$ cat config.mk
export PLATFORM = ihp-sg13g2
export DESIGN_NAME = piso_serializer_flat
export DESIGN_NICKNAME = d
export VERILOG_FILES = /design/src/rtl/piso_serializer_if.sv /design/src/rtl/piso_serializer.sv /design/src/flat_wrapper.sv
export SDC_FILE = /design/constraint.sdc
export NUM_CORES = 1
export LEC_CHECK = 0
export ABC_AREA = 1
export BUFFER_PORTS_ARGS = -buffer_cell sg13g2_buf_2
export CORE_AREA = 20 20 83 86
export DETAILED_ROUTE_END_ITERATION = 12
export DIE_AREA = 0 0 103 106
export HOLD_SLACK_MARGIN = 0.03
export PLACE_DENSITY = 0.42
export RECOVER_POWER = 50
export SETUP_SLACK_MARGIN = 0.2
export SYNTH_ARGS = -nofsm -noshare
export SYNTH_HDL_FRONTEND = slang
export SYNTH_SLANG_ARGS = --single-unit
$ cat constraint.sdc
create_clock -name clk -period 1 [get_ports clk]
set_clock_uncertainty 0.1 [all_clocks]
set_input_delay 0.05 -clock clk [delete_from_list [all_inputs] [get_ports clk]]
set_output_delay 0.05 -clock clk [all_outputs]
set_load 0.05 [all_outputs]
$ cat src/rtl/piso_serializer_if.sv
// Handshake and serial-output bundle for piso_serializer.
// The master side is the upstream word source and serial sink. The slave side is the serializer itself.
interface piso_serializer_if #(
  parameter int WIDTH = 8
);
  logic [WIDTH-1:0] din;
  logic             din_valid;
  logic             din_ready;
  logic             ser_out;
  logic             ser_valid;
  logic             busy;
  logic             done;

  modport master (
    output din, din_valid,
    input  din_ready, ser_out, ser_valid, busy, done
  );

  modport slave (
    input  din, din_valid,
    output din_ready, ser_out, ser_valid, busy, done
  );
endinterface

$ cat src/rtl/piso_serializer.sv
// piso_serializer: parallel-in / serial-out stage with a valid/ready input handshake.
// It emits each WIDTH-bit word one bit per clock, and words can follow each other with no gap.
// Optional feature macro: SER_PARITY_EN adds one even-parity bit after each word.
module piso_serializer #(
  parameter int WIDTH     = 8,
  parameter bit MSB_FIRST = 1'b1
) (
  input logic            clk,
  input logic            rst_n,
  piso_serializer_if.slave bus
);
  localparam int            CW   = $clog2(WIDTH);
  localparam logic [CW-1:0] LAST = CW'(WIDTH - 1);

  localparam logic [1:0] IDLE   = 2'd0;
  localparam logic [1:0] SHIFT  = 2'd1;
`ifdef SER_PARITY_EN
  localparam logic [1:0] PARITY = 2'd2;
`endif

  logic [1:0]       state;
  logic [CW-1:0]    cnt;
  logic [WIDTH-1:0] shreg;
  logic             ser_q;
`ifdef SER_PARITY_EN
  logic             par;
`endif

  logic             last_bit;
  logic             final_cycle;
  logic             ready;
  logic             accept;
  logic             load_bit;
  logic             next_bit;
  logic [WIDTH-1:0] load_rest;
  logic [WIDTH-1:0] shift_rest;

  // Handshake decode and bit-order selection for the load and shift paths
  always_comb begin
    last_bit    = (state == SHIFT) && (cnt == LAST);
`ifdef SER_PARITY_EN
    final_cycle = (state == PARITY);
`else
    final_cycle = last_bit;
`endif
    ready       = (state == IDLE) || final_cycle;
    accept      = bus.din_valid && ready;
    if (MSB_FIRST) begin
      load_bit   = bus.din[WIDTH-1];
      load_rest  = bus.din << 1;
      next_bit   = shreg[WIDTH-1];
      shift_rest = shreg << 1;
    end else begin
      load_bit   = bus.din[0];
      load_rest  = bus.din >> 1;
      next_bit   = shreg[0];
      shift_rest = shreg >> 1;
    end
  end

  // FSM, bit counter and shift register.
  // Accept can only occur in IDLE or in the final cycle of a word, so a load
  // takes priority over every other transition. That single check covers
  // both IDLE->SHIFT and the gapless back-to-back reload.
  always_ff @(posedge clk or negedge rst_n) begin
    if (!rst_n) begin
      state <= IDLE;
      cnt   <= '0;
      shreg <= '0;
      ser_q <= 1'b0;
`ifdef SER_PARITY_EN
      par   <= 1'b0;
`endif
    end else if (accept) begin
      state <= SHIFT;
      cnt   <= '0;
      shreg <= load_rest;
      ser_q <= load_bit;
`ifdef SER_PARITY_EN
      par   <= ^bus.din;
`endif
    end else begin
      case (state)
        SHIFT: begin
          if (!last_bit) begin
            cnt   <= cnt + 1'b1;
            shreg <= shift_rest;
            ser_q <= next_bit;
          end else begin
`ifdef SER_PARITY_EN
            state <= PARITY;
            ser_q <= par;
`else
            state <= IDLE;
            cnt   <= '0;
            ser_q <= 1'b0;
`endif
          end
        end
`ifdef SER_PARITY_EN
        PARITY: begin
          state <= IDLE;
          cnt   <= '0;
          ser_q <= 1'b0;
        end
`endif
        default: begin
          state <= IDLE;
          ser_q <= 1'b0;
        end
      endcase
    end
  end

  assign bus.din_ready = ready;
  assign bus.ser_out   = ser_q;
  assign bus.ser_valid = (state != IDLE);
  assign bus.busy      = (state != IDLE);
  assign bus.done      = final_cycle;
endmodule

$ cat src/flat_wrapper.sv
// flat-port wrapper written by rule: the top's interface ports become plain ports
module piso_serializer_flat 
#(
  parameter int WIDTH     = 8,
  parameter bit MSB_FIRST = 1'b1
)
  (clk, rst_n, bus_din, bus_din_valid, bus_din_ready, bus_ser_out, bus_ser_valid, bus_busy, bus_done);
  piso_serializer_if #(.WIDTH(WIDTH)) bus_i ();
  input logic clk;
  input logic rst_n;
  input wire logic [$bits(bus_i.din)-1:0] bus_din;
  input wire logic [$bits(bus_i.din_valid)-1:0] bus_din_valid;
  output wire logic [$bits(bus_i.din_ready)-1:0] bus_din_ready;
  output wire logic [$bits(bus_i.ser_out)-1:0] bus_ser_out;
  output wire logic [$bits(bus_i.ser_valid)-1:0] bus_ser_valid;
  output wire logic [$bits(bus_i.busy)-1:0] bus_busy;
  output wire logic [$bits(bus_i.done)-1:0] bus_done;
  assign bus_i.din = bus_din;
  assign bus_i.din_valid = bus_din_valid;
  assign bus_din_ready = bus_i.din_ready;
  assign bus_ser_out = bus_i.ser_out;
  assign bus_ser_valid = bus_i.ser_valid;
  assign bus_busy = bus_i.busy;
  assign bus_done = bus_i.done;
  piso_serializer #(.WIDTH(WIDTH), .MSB_FIRST(MSB_FIRST)) u_core (.clk(clk), .rst_n(rst_n), .bus(bus_i));
endmodule
After elaboration in Yosys (flattened, before gate mapping)
Index checks and enable logic that the tools add are counted.
{ "totals": {"register_bits": 14, "inputBits": 11, "output_inout_bits": 5, "wordCells": 28} }
{ "classes": {"addsub": 1, "eq_ne": 4, "muxes": 12, "reduce_logical": 7} }
{ "op_table": {"columns": ["cell", "n"], "rows": [
  ["$mux 8", 3],
  ["$mux 3", 3],
  ["$mux 2", 3],
  ["$reduce_bool 2->1", 2],
  ["$add 3x1->3 const B", 1],
  ["$eq 3x3->1 const B", 1],
  ["$mux 1", 3],
  ["$ne 3x1->1 const B", 1],
  ["$eq 2x1->1 const B", 1],
  ["$logic_and 1x1->1", 2],
  ["$logic_not 2->1", 1],
  ["$ne 2x2->1 const B", 1],
  ["$reduce_and 2->1", 1],
  ["$logic_or 1x1->1", 1]
]} }

Longest topological paths before layout
Gate-level depths: netlist of run 1.
{ "depth": {"ltp_word": 6, "depth_mapped": 6} }

Worst setup path before layout of run 1
Ideal clock, no wire load.
{ "synth_path": {"kind": "reg2reg", "start": "reg u_core.state[0]", "end": "reg u_core.shreg[3]", "setup_time_ps": 125, "arrival_ps": 785, "t_required_ps": 775, "setup_slack_ps": -11, "path_stages_with_launch": 5, "path_buffers": 1, "path_cell_list": "dfrbpq_1 nand2_2 buf_8 nand3_1 nand3_1"} }
{ "synth_between": {"elab_chain_len": 6} }
{ "synth_rtl": {"columns": ["item", "line", "rtl"], "rows": [
  ["from (decl)", "piso_serializer.sv:21", "logic [1:0] state;"],
  ["from (signal assigned)", "piso_serializer.sv:67", "state <= IDLE;"],
  ["from (signal assigned)", "piso_serializer.sv:75", "state <= SHIFT;"],
  ["from (signal assigned)", "piso_serializer.sv:94", "state <= IDLE;"],
  ["$eq 2x1->1", "piso_serializer.sv:40", "last_bit = (state == SHIFT) && (cnt == LAST);"],
  ["$logic_and 1x1->1", "piso_serializer.sv:40", null],
  ["$logic_or 1x1->1 (*)", "piso_serializer.sv:46", "ready = (state == IDLE) || final_cycle;"],
  ["named net bus_din_ready", "flat_wrapper.sv:13", "output wire logic [$bits(bus_i.din_ready)-1:0] bus_din_ready;"],
  ["$logic_and 1x1->1 (*)", "piso_serializer.sv:47", "accept = bus.din_valid && ready;"],
  ["$ne 2x2->1 (no source line) or $reduce_bool 2->1 (tied branches)", null, null],
  ["$reduce_and 2->1 (no source line)", null, null],
  ["to (signal assigned)", "piso_serializer.sv:77", "shreg <= load_rest;"],
  ["to (signal assigned)", "piso_serializer.sv:87", "shreg <= shift_rest;"],
  ["to (decl)", "piso_serializer.sv:23", "logic [WIDTH-1:0] shreg;"]
]} }
Mark *: on every way through the listed nets, which the timed path passes. The rest lies on a longest branch.
A chain may end at the register's enable or synchronous reset.

Worst setup path in the final report of run 1
{ "layout_path": {"start": "reg u_core.cnt[2]", "end": "out bus_done"} }
{ "layout_between": {"elab_chain_len": 2} }
{ "layout_rtl": {"columns": ["item", "line", "rtl"], "rows": [
  ["from (decl)", "piso_serializer.sv:22", "logic [CW-1:0] cnt;"],
  ["from (signal assigned)", "piso_serializer.sv:86", "cnt <= cnt + 1'b1;"],
  ["$eq 3x3->1", "piso_serializer.sv:40", null],
  ["$logic_and 1x1->1", "piso_serializer.sv:40", null],
  ["to (decl)", "flat_wrapper.sv:17", "output wire logic [$bits(bus_i.done)-1:0] bus_done;"]
]} }
Every way passes these cells.

==> results of run 1 <==
-- registers in the layout, indices dropped and copies added, names as in the netlist --
name                count
u_core.shreg            7
u_core.cnt              3
u_core.bus.ser_out      1
u_core.state            1
-- worst min path at each step --
stage	to	slack [ns]	cells after the start
after global routing	u_core.shreg[7]	0.06	3
after detailed placement	u_core.bus.ser_out	0.13	3
final	u_core.shreg[7]	0.04	3
after global placement	u_core.bus.ser_out	0.14	3
after CTS	u_core.shreg[6]	0.03	3
after floorplan	u_core.bus.ser_out	0.05	0
-- cell usage after synthesis --
library cell,number,area (sq um)
buf_8,2,47.2
mux2_1,1,18.1
a22oi_1,1,10.8
nand2_1,10,72.6
nor2_1,3,21.8
dfrbpq_1,12,588
nand2_2,1,10.9
a21oi_1,3,27.2
nand3_1,21,191
buf_1,1,7.26
nor2_2,1,10.9
inv_4,1,10.9
o21ai_1,1,9.07
inv_1,6,32.7
-- through the flow --
step                      cell area [sq um]  worst slack [ns]  total power (uW)  instances  hold slack, ns
final                                  1540            0.0670              2070        102          0.0440
after global routing                   1540            0.0211              2170        102          0.0597
after CTS                              1470            0.0926              1910         99          0.0331
after detailed placement               1180            0.0681              1560         80           0.132
after global placement                 1180            0.0766              1550         80           0.138
after floorplan                        1060             0.114              1430         64          0.0470
-- power by group through the flow --
stage                     clock, uW  sequential [uW]  combinational [uW]
final                           171              987                 908
after global routing            192              998                 982
after CTS                       179              977                 753
after detailed placement          0             1000                 555
after global placement            0             1000                 551
after floorplan                   0             1030                 399
-- routing by layer --
layer	global-route usage [%]	up-vias
Metal1	-	299
Metal2	7.59	237
Metal3	4.51	2
Metal4	0	0
Metal5	0	-
-- worst max-delay path, cell delays in order (launching register included) --
cell	delay (ns)
dfrbpq_2	0.21
nand3_1	0.13
buf_1	0.10
nor2_2	0.07
buf_8	0.10
-- cell type report --
type                       count  share of cell area (%)
clock buffer                   4                    2.24
multi-input combinational     42                    24.7
inverter                       7                    3.30
sequential                    12                    38.5
timing repair buffer          37                    31.2
-- logic make-up (layout without fill, tap and decap cells) --
group	after synthesis	in the layout	share of synthesized area [%]
mux	1	1	1.72
simple gates	36	36	29.0
flops	12	12	55.6
buf+inv	10	48	9.26
compound gates	5	5	4.46
-- timing repair --
action                                  in CTS  in global routing
endpoints found under the setup margin      11                 14
endpoints found under the hold margin       13                  0
cloned                                       0                  0
hold buffers                                10                  0
gates resized for setup                     10                  7
pin swaps                                    1                  9
setup buffers                                5                  3
==> results.yml, run 1 <==
drt:
  via_count: 538
  final_antenna_net_count: 0
  metal4RoutedLength_microns: 3
  wl_per_cell_microns: 21.7
  drt-total-wl_microns: 2210
  routed-wl-metal3_microns: 906
  drc: 0
  dr.pass1.iters: 4
  dr.max_layer_used: "Metal4"
  drt-metal2-wl_microns: 1300
  viasPerCell: 5.27
  drt_iter0_markers: 35
timing:
  fin_crit_sh_pct: 93.3
  fmax_mhz: 1070
  grt_setup_unrepaired: "yes"
  drv_fanout: 0
  fin_crit_ns: 0.933
  finalSetupViolations: 0
  drv_slew: 0
  fin_tns_setup_ns: 0
  final-hold-violation-count: 0
  tightest_slew_ns: 0.220
  relSlewSlack_pct: 91.2
synthesis:
  syn_area_per_cell_sq_um: 16.5
  yosysWarningCount: 1
  synth.distinct_cells: 14
  netlist_area_sq_um: 1060
  synth_cells: 64
  ys_ff_latch: 12
  synth-seq-area-share_pct: 55.6
  synth_fp_nets: 75
cells_and_area:
  ff_latch_area_sq_um: 593
  multiInputGateArea_sq_um: 381
  final_common_cell: "nand3_1"
  layout_common_cells: "nand3_1, buf_2, buf_1, nand2_1, dlygate4sd3_1"
  syn2layout_area_growth_pct: 45.6
  antenna_cells: 0
  finalNetCount: 114
  drive_above_1_share_pct: 25.5
  fill_cells: 243
  final_util_pct: 40.8
pwr:
  p_clk_share_pct: 8.3
  seq_power_share_pct: 47.8
  p_leak_uw: 0.150
  switching_share_pct: 30.2
  switching_power_uw: 623
  power_frac_comb_pct: 44.0
  p_int_uw: 1440
  powerDensity_nw_per_um2: 1340
  vdd_drop_max_mv: 5.29
grt:
  grt_pass1_vias: 556
  grt.total_usage_pct: 2.91
  gr-total-overflow: 0
  antenna_found_initial: 0
  grt_pass1_wl_microns: 3460
  grt_max_degree: 9
floorplanning:
  fp.dieW_microns: 103
  tapCellCount: 0
  io_pins: 16
  die_y_microns: 106
  die_area_sq_um: 10900
  initial_core_util_pct: 28.0
  core_sq_um: 3770
  rows: 16
cts:
  numCtsBuffers: 3
  h-tree-depth: 1
  path_clk_slew_ns: 0.07
  cts_root_buf: "buf_2"
  clockBufferDepth: 2
  cts_tree: "done"
  clock_sinks: 12
  insertion_delay_ns: 0.17
place:
  hpwl_microns: 1550
  numPortBuffers: 15
  routabilityCongestion: 0.488
worst_setup_path:
  r2r_start: "u_core.cnt[2]"
  rr_endpoint: "u_core.shreg[3]"
  cp-endpoint: "bus_done"
  startpoint_type: "flop"
  worst-path-max-fanout: 3
  path_class: "reg -> out"
  required_ns: 0.85
  worst-r2r-setup-slack_ns: 0.08
  r2r_cells: 6
  cp-end-kind: "output pin"
  cp.arrival_ns: 0.78
  setup.worst_path.start: "u_core.cnt[2]"
worst_hold_path:
  hp-start: "bus_din_valid"
  hold_path_class: "in -> reg"
status:
  status: "complete, no violations"
job:
  maxCapViolations: 0
Power figures use the tool's default switching activity.
==> run 2: changes to the inputs <==
==> constraint.sdc (replaced) <==
create_clock -name clk -period 1.2 [get_ports clk]
set_clock_uncertainty 0.1 [all_clocks]
set_input_delay 0.06 -clock clk [delete_from_list [all_inputs] [get_ports clk]]
set_output_delay 0.06 -clock clk [all_outputs]
set_load 0.05 [all_outputs]
==> results.yml, run 2 (synthesis gave the netlist of run 1 again) <==
grt:
  grt_max_degree: 9
  grt_pass1_wl_microns: 3280
  grt_pass1_vias: 551
  antenna_found_initial: 0
  grt.total_usage_pct: 2.81
  gr-total-overflow: 0
worst_setup_path:
  r2r_cells: 7
  cp.arrival_ns: 0.90
  rr_endpoint: "u_core.shreg[1]"
  r2r_start: "u_core.cnt[2]"
  crit_slowest_cell: "dlygate4sd3_1"
  slowest_delay_ns: 0.36
  crit_cells: 5
  worst-r2r-setup-slack_ns: 0.29
  worst-path-max-fanout: 8
  cp-endpoint: "u_core.cnt[0]"
  setup.worst_path.start: "bus_din_valid"
  cp-end-kind: "flop"
  worstPathCellList: "dlygate4sd3_1 > buf_2 > nor2_1 > inv_1 > mux2_1"
  cp_num_buf_inv: 3
  required_ns: 1.16
  path_class: "in -> reg"
  startpoint_type: "primary input"
  critPathTopFamily: "buffers and inverters"
cells_and_area:
  largest_register_ffs: 7
  drive_above_1_share_pct: 24.2
  layout_common_cells: "nand3_1, buf_2, buf_1, dlygate4sd3_1, nand2_1"
  antenna_cells: 0
  regMostFlops: "u_core.shreg"
  finalNetCount: 111
  reg.largest.list: "u_core.shreg x7, u_core.cnt x3"
  final_common_cell: "nand3_1"
  fin_area_sq_um: 1410
  syn2layout_area_growth_pct: 33.3
drt:
  viasPerCell: 5.26
  dr.pass1.iters: 4
  via_count: 521
  drt_iter0_markers: 10
  drt-total-wl_microns: 2050
  drc: 0
  final_antenna_net_count: 0
  wl_per_cell_microns: 20.7
cts:
  path_clk_slew_ns: 0.07
  clockBufferDepth: 2
  cts_tree: "done"
  insertion_delay_ns: 0.17
  numCtsBuffers: 3
  h-tree-depth: 1
  clock_sinks: 12
  cts_root_buf: "buf_2"
pwr:
  powerDensity_nw_per_um2: 1050
  vdd_drop_max_mv: 5.11
  fin_total_pwr_uw: 1480
  p_leak_uw: 0.154
timing:
  fin_crit_sh_pct: 78.0
  drv_fanout: 0
  fin_tns_setup_ns: 0
  holdWs_ns: 0.198
  fin_crit_ns: 0.936
  finalSetupViolations: 0
  fmax_mhz: 1070
  relSlewSlack_pct: 91.3
  grt_setup_unrepaired: "yes"
  final-hold-violation-count: 0
  drv_slew: 0
  setup_slack_ns: 0.264
  tightest_slew_ns: 0.218
floorplanning:
  fp.dieW_microns: 103
  tapCellCount: 0
  rows: 16
  die_area_sq_um: 10900
  initial_core_util_pct: 28.0
  die_y_microns: 106
  core_sq_um: 3770
  io_pins: 16
worst_hold_path:
  hold_path_class: "reg -> reg"
  holdPathStages: 2
place:
  hpwl_microns: 1470
  numPortBuffers: 15
  postPlaceCellArea_sq_um: 1170
  place_ws_ns: 0.192
  routabilityCongestion: 0.474
job:
  maxCapViolations: 0
status:
  status: "complete, no violations"
run 2: report_power, final:
group          internal, uW  switching, uW
clock                  59.5           85.7
combinational           194            321
sequential              768           52.9
total                  1020            460
run 2: worst min path at each step:
stage	start	endpoint	slack, ns
after global placement	bus_din[7]	u_core.bus.ser_out	0.14
after CTS	u_core.shreg[1]	u_core.shreg[1]	0.20
after detailed placement	bus_din[7]	u_core.bus.ser_out	0.14
after global routing	u_core.shreg[1]	u_core.shreg[1]	0.22
final	u_core.shreg[1]	u_core.shreg[1]	0.20
after floorplan	rst_n	u_core.bus.ser_out	0.06
run 2: tightest hold or removal path, delay by kind of cell, from the launching register on:
family,cells,cell delay [ns]
flip-flops,1,0.20
AND/OR/NAND/NOR,2,0.07
run 2: layer usage:
metal / wire, microns / global-route usage (%) / part of all wire (%)
Metal5: 0 / 0 / 0
Metal4: 17 / 0 / 0.83
Metal3: 986 / 4.94 / 48
Metal2: 1040 / 6.53 / 51
run 2: per-stage QoR:
step,instances,utilization [%]
2_1_floorplan,64,-
3_3_place_gp,80,31.0
3_5_place_dp,80,31.0
4_1_cts,94,36.3
5_1_grt,99,37.4
6_report,99,37.4
run 2: final cells by class:
cell class	count	area [sq um]
Inverter	7	43.5
Clock buffer	4	34.5
Multi-Input combinational cell	42	376
Fill cell	253	2360
Sequential cell	12	595
Timing Repair Buffer	34	361
run 2: timing repair:
action                                 4_1_cts  5_1_grt
setup endpoints to repair                    5        9
resized for setup                            1        4
pin swaps                                    0        1
hold buffers                                10        0
endpoints found under the hold margin       13        0
setup buffers                                0        5
==> run 3: changes to the inputs <==
--- a/config.mk
+++ b/config.mk
@@ -5,13 +5,13 @@
 export SDC_FILE = /design/constraint.sdc
 export NUM_CORES = 1
 export LEC_CHECK = 0
-export ABC_AREA = 1
+export ABC_AREA = 0
 export BUFFER_PORTS_ARGS = -buffer_cell sg13g2_buf_2
 export CORE_AREA = 20 20 83 86
 export DETAILED_ROUTE_END_ITERATION = 12
 export DIE_AREA = 0 0 103 106
 export HOLD_SLACK_MARGIN = 0.03
-export PLACE_DENSITY = 0.42
+export PLACE_DENSITY = 0.43
 export RECOVER_POWER = 50
 export SETUP_SLACK_MARGIN = 0.2
 export SYNTH_ARGS = -nofsm -noshare
==> constraint.sdc (replaced) <==
create_clock -name clk -period 0.8 [get_ports clk]
set_clock_uncertainty 0.1 [all_clocks]
set_input_delay 0.04 -clock clk [delete_from_list [all_inputs] [get_ports clk]]
set_output_delay 0.04 -clock clk [all_outputs]
set_load 0.05 [all_outputs]
==> results.yml, run 3 <==
floorplanning:
  die_area_sq_um: 10900
  rows: 16
  initial_core_util_pct: 27.4
  die_y_microns: 106
  fp.dieW_microns: 103
  core_sq_um: 3770
  io_pins: 16
  tapCellCount: 0
cells_and_area:
  final_common_cell: "buf_2"
  antenna_cells: 0
  finalNetCount: 94
  reg.largest.list: "u_core.shreg x7, u_core.cnt x3"
  layout_common_cells: "buf_2, mux2_1, buf_1, dfrbpq_1, buf_8"
  multiInputGateArea_sq_um: 410
  regMostFlops: "u_core.shreg"
  drive_above_1_share_pct: 43.9
  fill_cells: 230
  ff_latch_area_sq_um: 593
  largest_register_ffs: 7
  syn2layout_area_growth_pct: 50.0
drt:
  viasPerCell: 5.39
  drt-total-wl_microns: 1990
  final_antenna_net_count: 0
  drt_iter0_markers: 18
  drc: 0
  wl_per_cell_microns: 24.3
  dr.pass1.iters: 4
  via_count: 442
timing:
  fin_crit_ns: 0.899
  fin_tns_setup_ns: -0.678
  tightest_slew_ns: 0.188
  final-hold-violation-count: 1
  drv_fanout: 0
  fmax_mhz: 1110
  relSlewSlack_pct: 92.5
  setup_slack_ns: -0.0985
  drv_slew: 0
  holdWs_ns: -0.0638
  fin_crit_sh_pct: 112
  finalSetupViolations: 11
  grt_setup_unrepaired: "yes"
cts:
  clockBufferDepth: 2
  insertion_delay_ns: 0.17
  cts_tree: "done"
  h-tree-depth: 1
  numCtsBuffers: 3
  cts_root_buf: "buf_2"
  path_clk_slew_ns: 0.07
  clock_sinks: 12
worst_setup_path:
  required_ns: 0.66
  startpoint_type: "flop"
  slowest_delay_ns: 0.20
  crit_slowest_cell: "dfrbpq_1"
  cp-end-kind: "output pin"
  worstPathCellList: "nand3_1 > buf_2 > nor2_2 > buf_8"
  cp.arrival_ns: 0.76
  critPathTopFamily: "buffers and inverters"
  path_class: "reg -> out"
  worst-path-max-fanout: 2
  cp_num_buf_inv: 2
grt:
  gr-total-overflow: 0
  antenna_found_initial: 0
  grt_pass1_wl_microns: 3120
  grt_max_degree: 9
  grt.total_usage_pct: 2.76
  grt_pass1_vias: 491
pwr:
  powerDensity_nw_per_um2: 1800
  p_leak_uw: 0.153
  fin_total_pwr_uw: 2790
  vdd_drop_max_mv: 10.1
synthesis:
  synth_fp_nets: 58
  synth_comb_area_leader: "multiplexers"
  synth.distinct_cells: 15
  netlist_area_sq_um: 1030
  yosysWarningCount: 1
  synth.largest_area_cell: "dfrbpq_1"
  yosysMostFrequentCell: "mux2_1"
  synth_xor_area_share_pct: 2.81
  synth_ff_type: "dfrbpq_1"
  synth_compound_area_share_pct: 3.85
  synth_mux_area_share_pct: 22.8
  synth_commonest_cells: "mux2_1, dfrbpq_1, nand2_1"
  ys_ff_latch: 12
  syn_area_per_cell_sq_um: 22.0
  ys_top_cells_by_area: "dfrbpq_1, mux2_1, nand2_1"
  netlist.area_leader.share_pct: 56.8
  synthSimpleGateAreaFrac_pct: 8.77
  synth-seq-area-share_pct: 56.8
  synth_cells: 47
place:
  numPortBuffers: 15
  routabilityCongestion: 0.478
  hpwl_microns: 1400
worst_hold_path:
  hold_path_class: "in -> reg"
status:
  status: "complete, but fails checks"
  violations: "hold timing, setup timing"
job:
  maxCapViolations: 0
[run 3: path summary, 6_finish.rpt]
path | end | slack (ns) | from | depth (start not counted)
hold reg to reg | u_core.shreg[1] | 0.22 | u_core.shreg[1] | 2
setup / recovery | bus_done | -0.1 | u_core.cnt[2] | 4
min in group asynchronous | u_core.cnt[1] | 0.08 | rst_n | 1
setup reg to reg | u_core.bus.ser_out | -0.09 | u_core.cnt[2] | 5
max in group asynchronous | u_core.shreg[5] | 0.26 | rst_n | 2
hold / removal | u_core.shreg[1] | -0.06 | bus_din[0] | 3
[run 3: timing repair]
action                                 4_1_cts  5_1_grt
resized for setup                           22        7
setup endpoints to repair                   17       17
setup buffers                                5        4
pin swaps                                    7        2
endpoints found under the hold margin        8       10
[run 3: layer usage]
metal   global-route usage (%)  routed length [microns]  up-vias
Metal5                       0                        0        -
Metal4                       0                        0        0
Metal3                    4.02                      897        0
Metal2                    7.54                     1100      203
Metal1                       -                        -      239
[run 3: worst min-delay path, cell delays in order]
cell	delay, ns
buf_2	0.06
nand2_1	0.03
a22oi_1	0.05
[run 3: stage by stage]
step,hold slack (ns),std cells,utilization [%],setup slack [ns],area (sq um)
floorplan,0.0370,47,-,-0.0883,1050
global placement,0.117,69,33.1,-0.0200,1250
detailed placement,0.125,69,33.1,-0.0257,1250
CTS,-0.0660,78,39.6,-0.107,1490
global route,-0.0584,82,41.1,-0.168,1550
finish,-0.0638,82,41.1,-0.0985,1550
[run 3: cell families after synthesis]
kind of cell | after synthesis
muxes | 13
and+or+nand+nor | 11
xor gates and xnor gates | 2
DFF | 12
AOI/OAI and AO/OA | 4
buffers and inverters | 5
[run 3: cell type report]
type	instances	share of cell area [%]
Timing Repair Buffer	34	32.3
Multi-Input combinational cell	30	26.4
Inverter	2	0.819
Clock buffer	4	2.22
Sequential cell	12	38.2
[run 3: power breakdown]
part / switching, uW / internal [uW]
Clock: 127 / 89.2
Combinational: 505 / 816
Sequential: 79.7 / 1170
Total: 712 / 2080
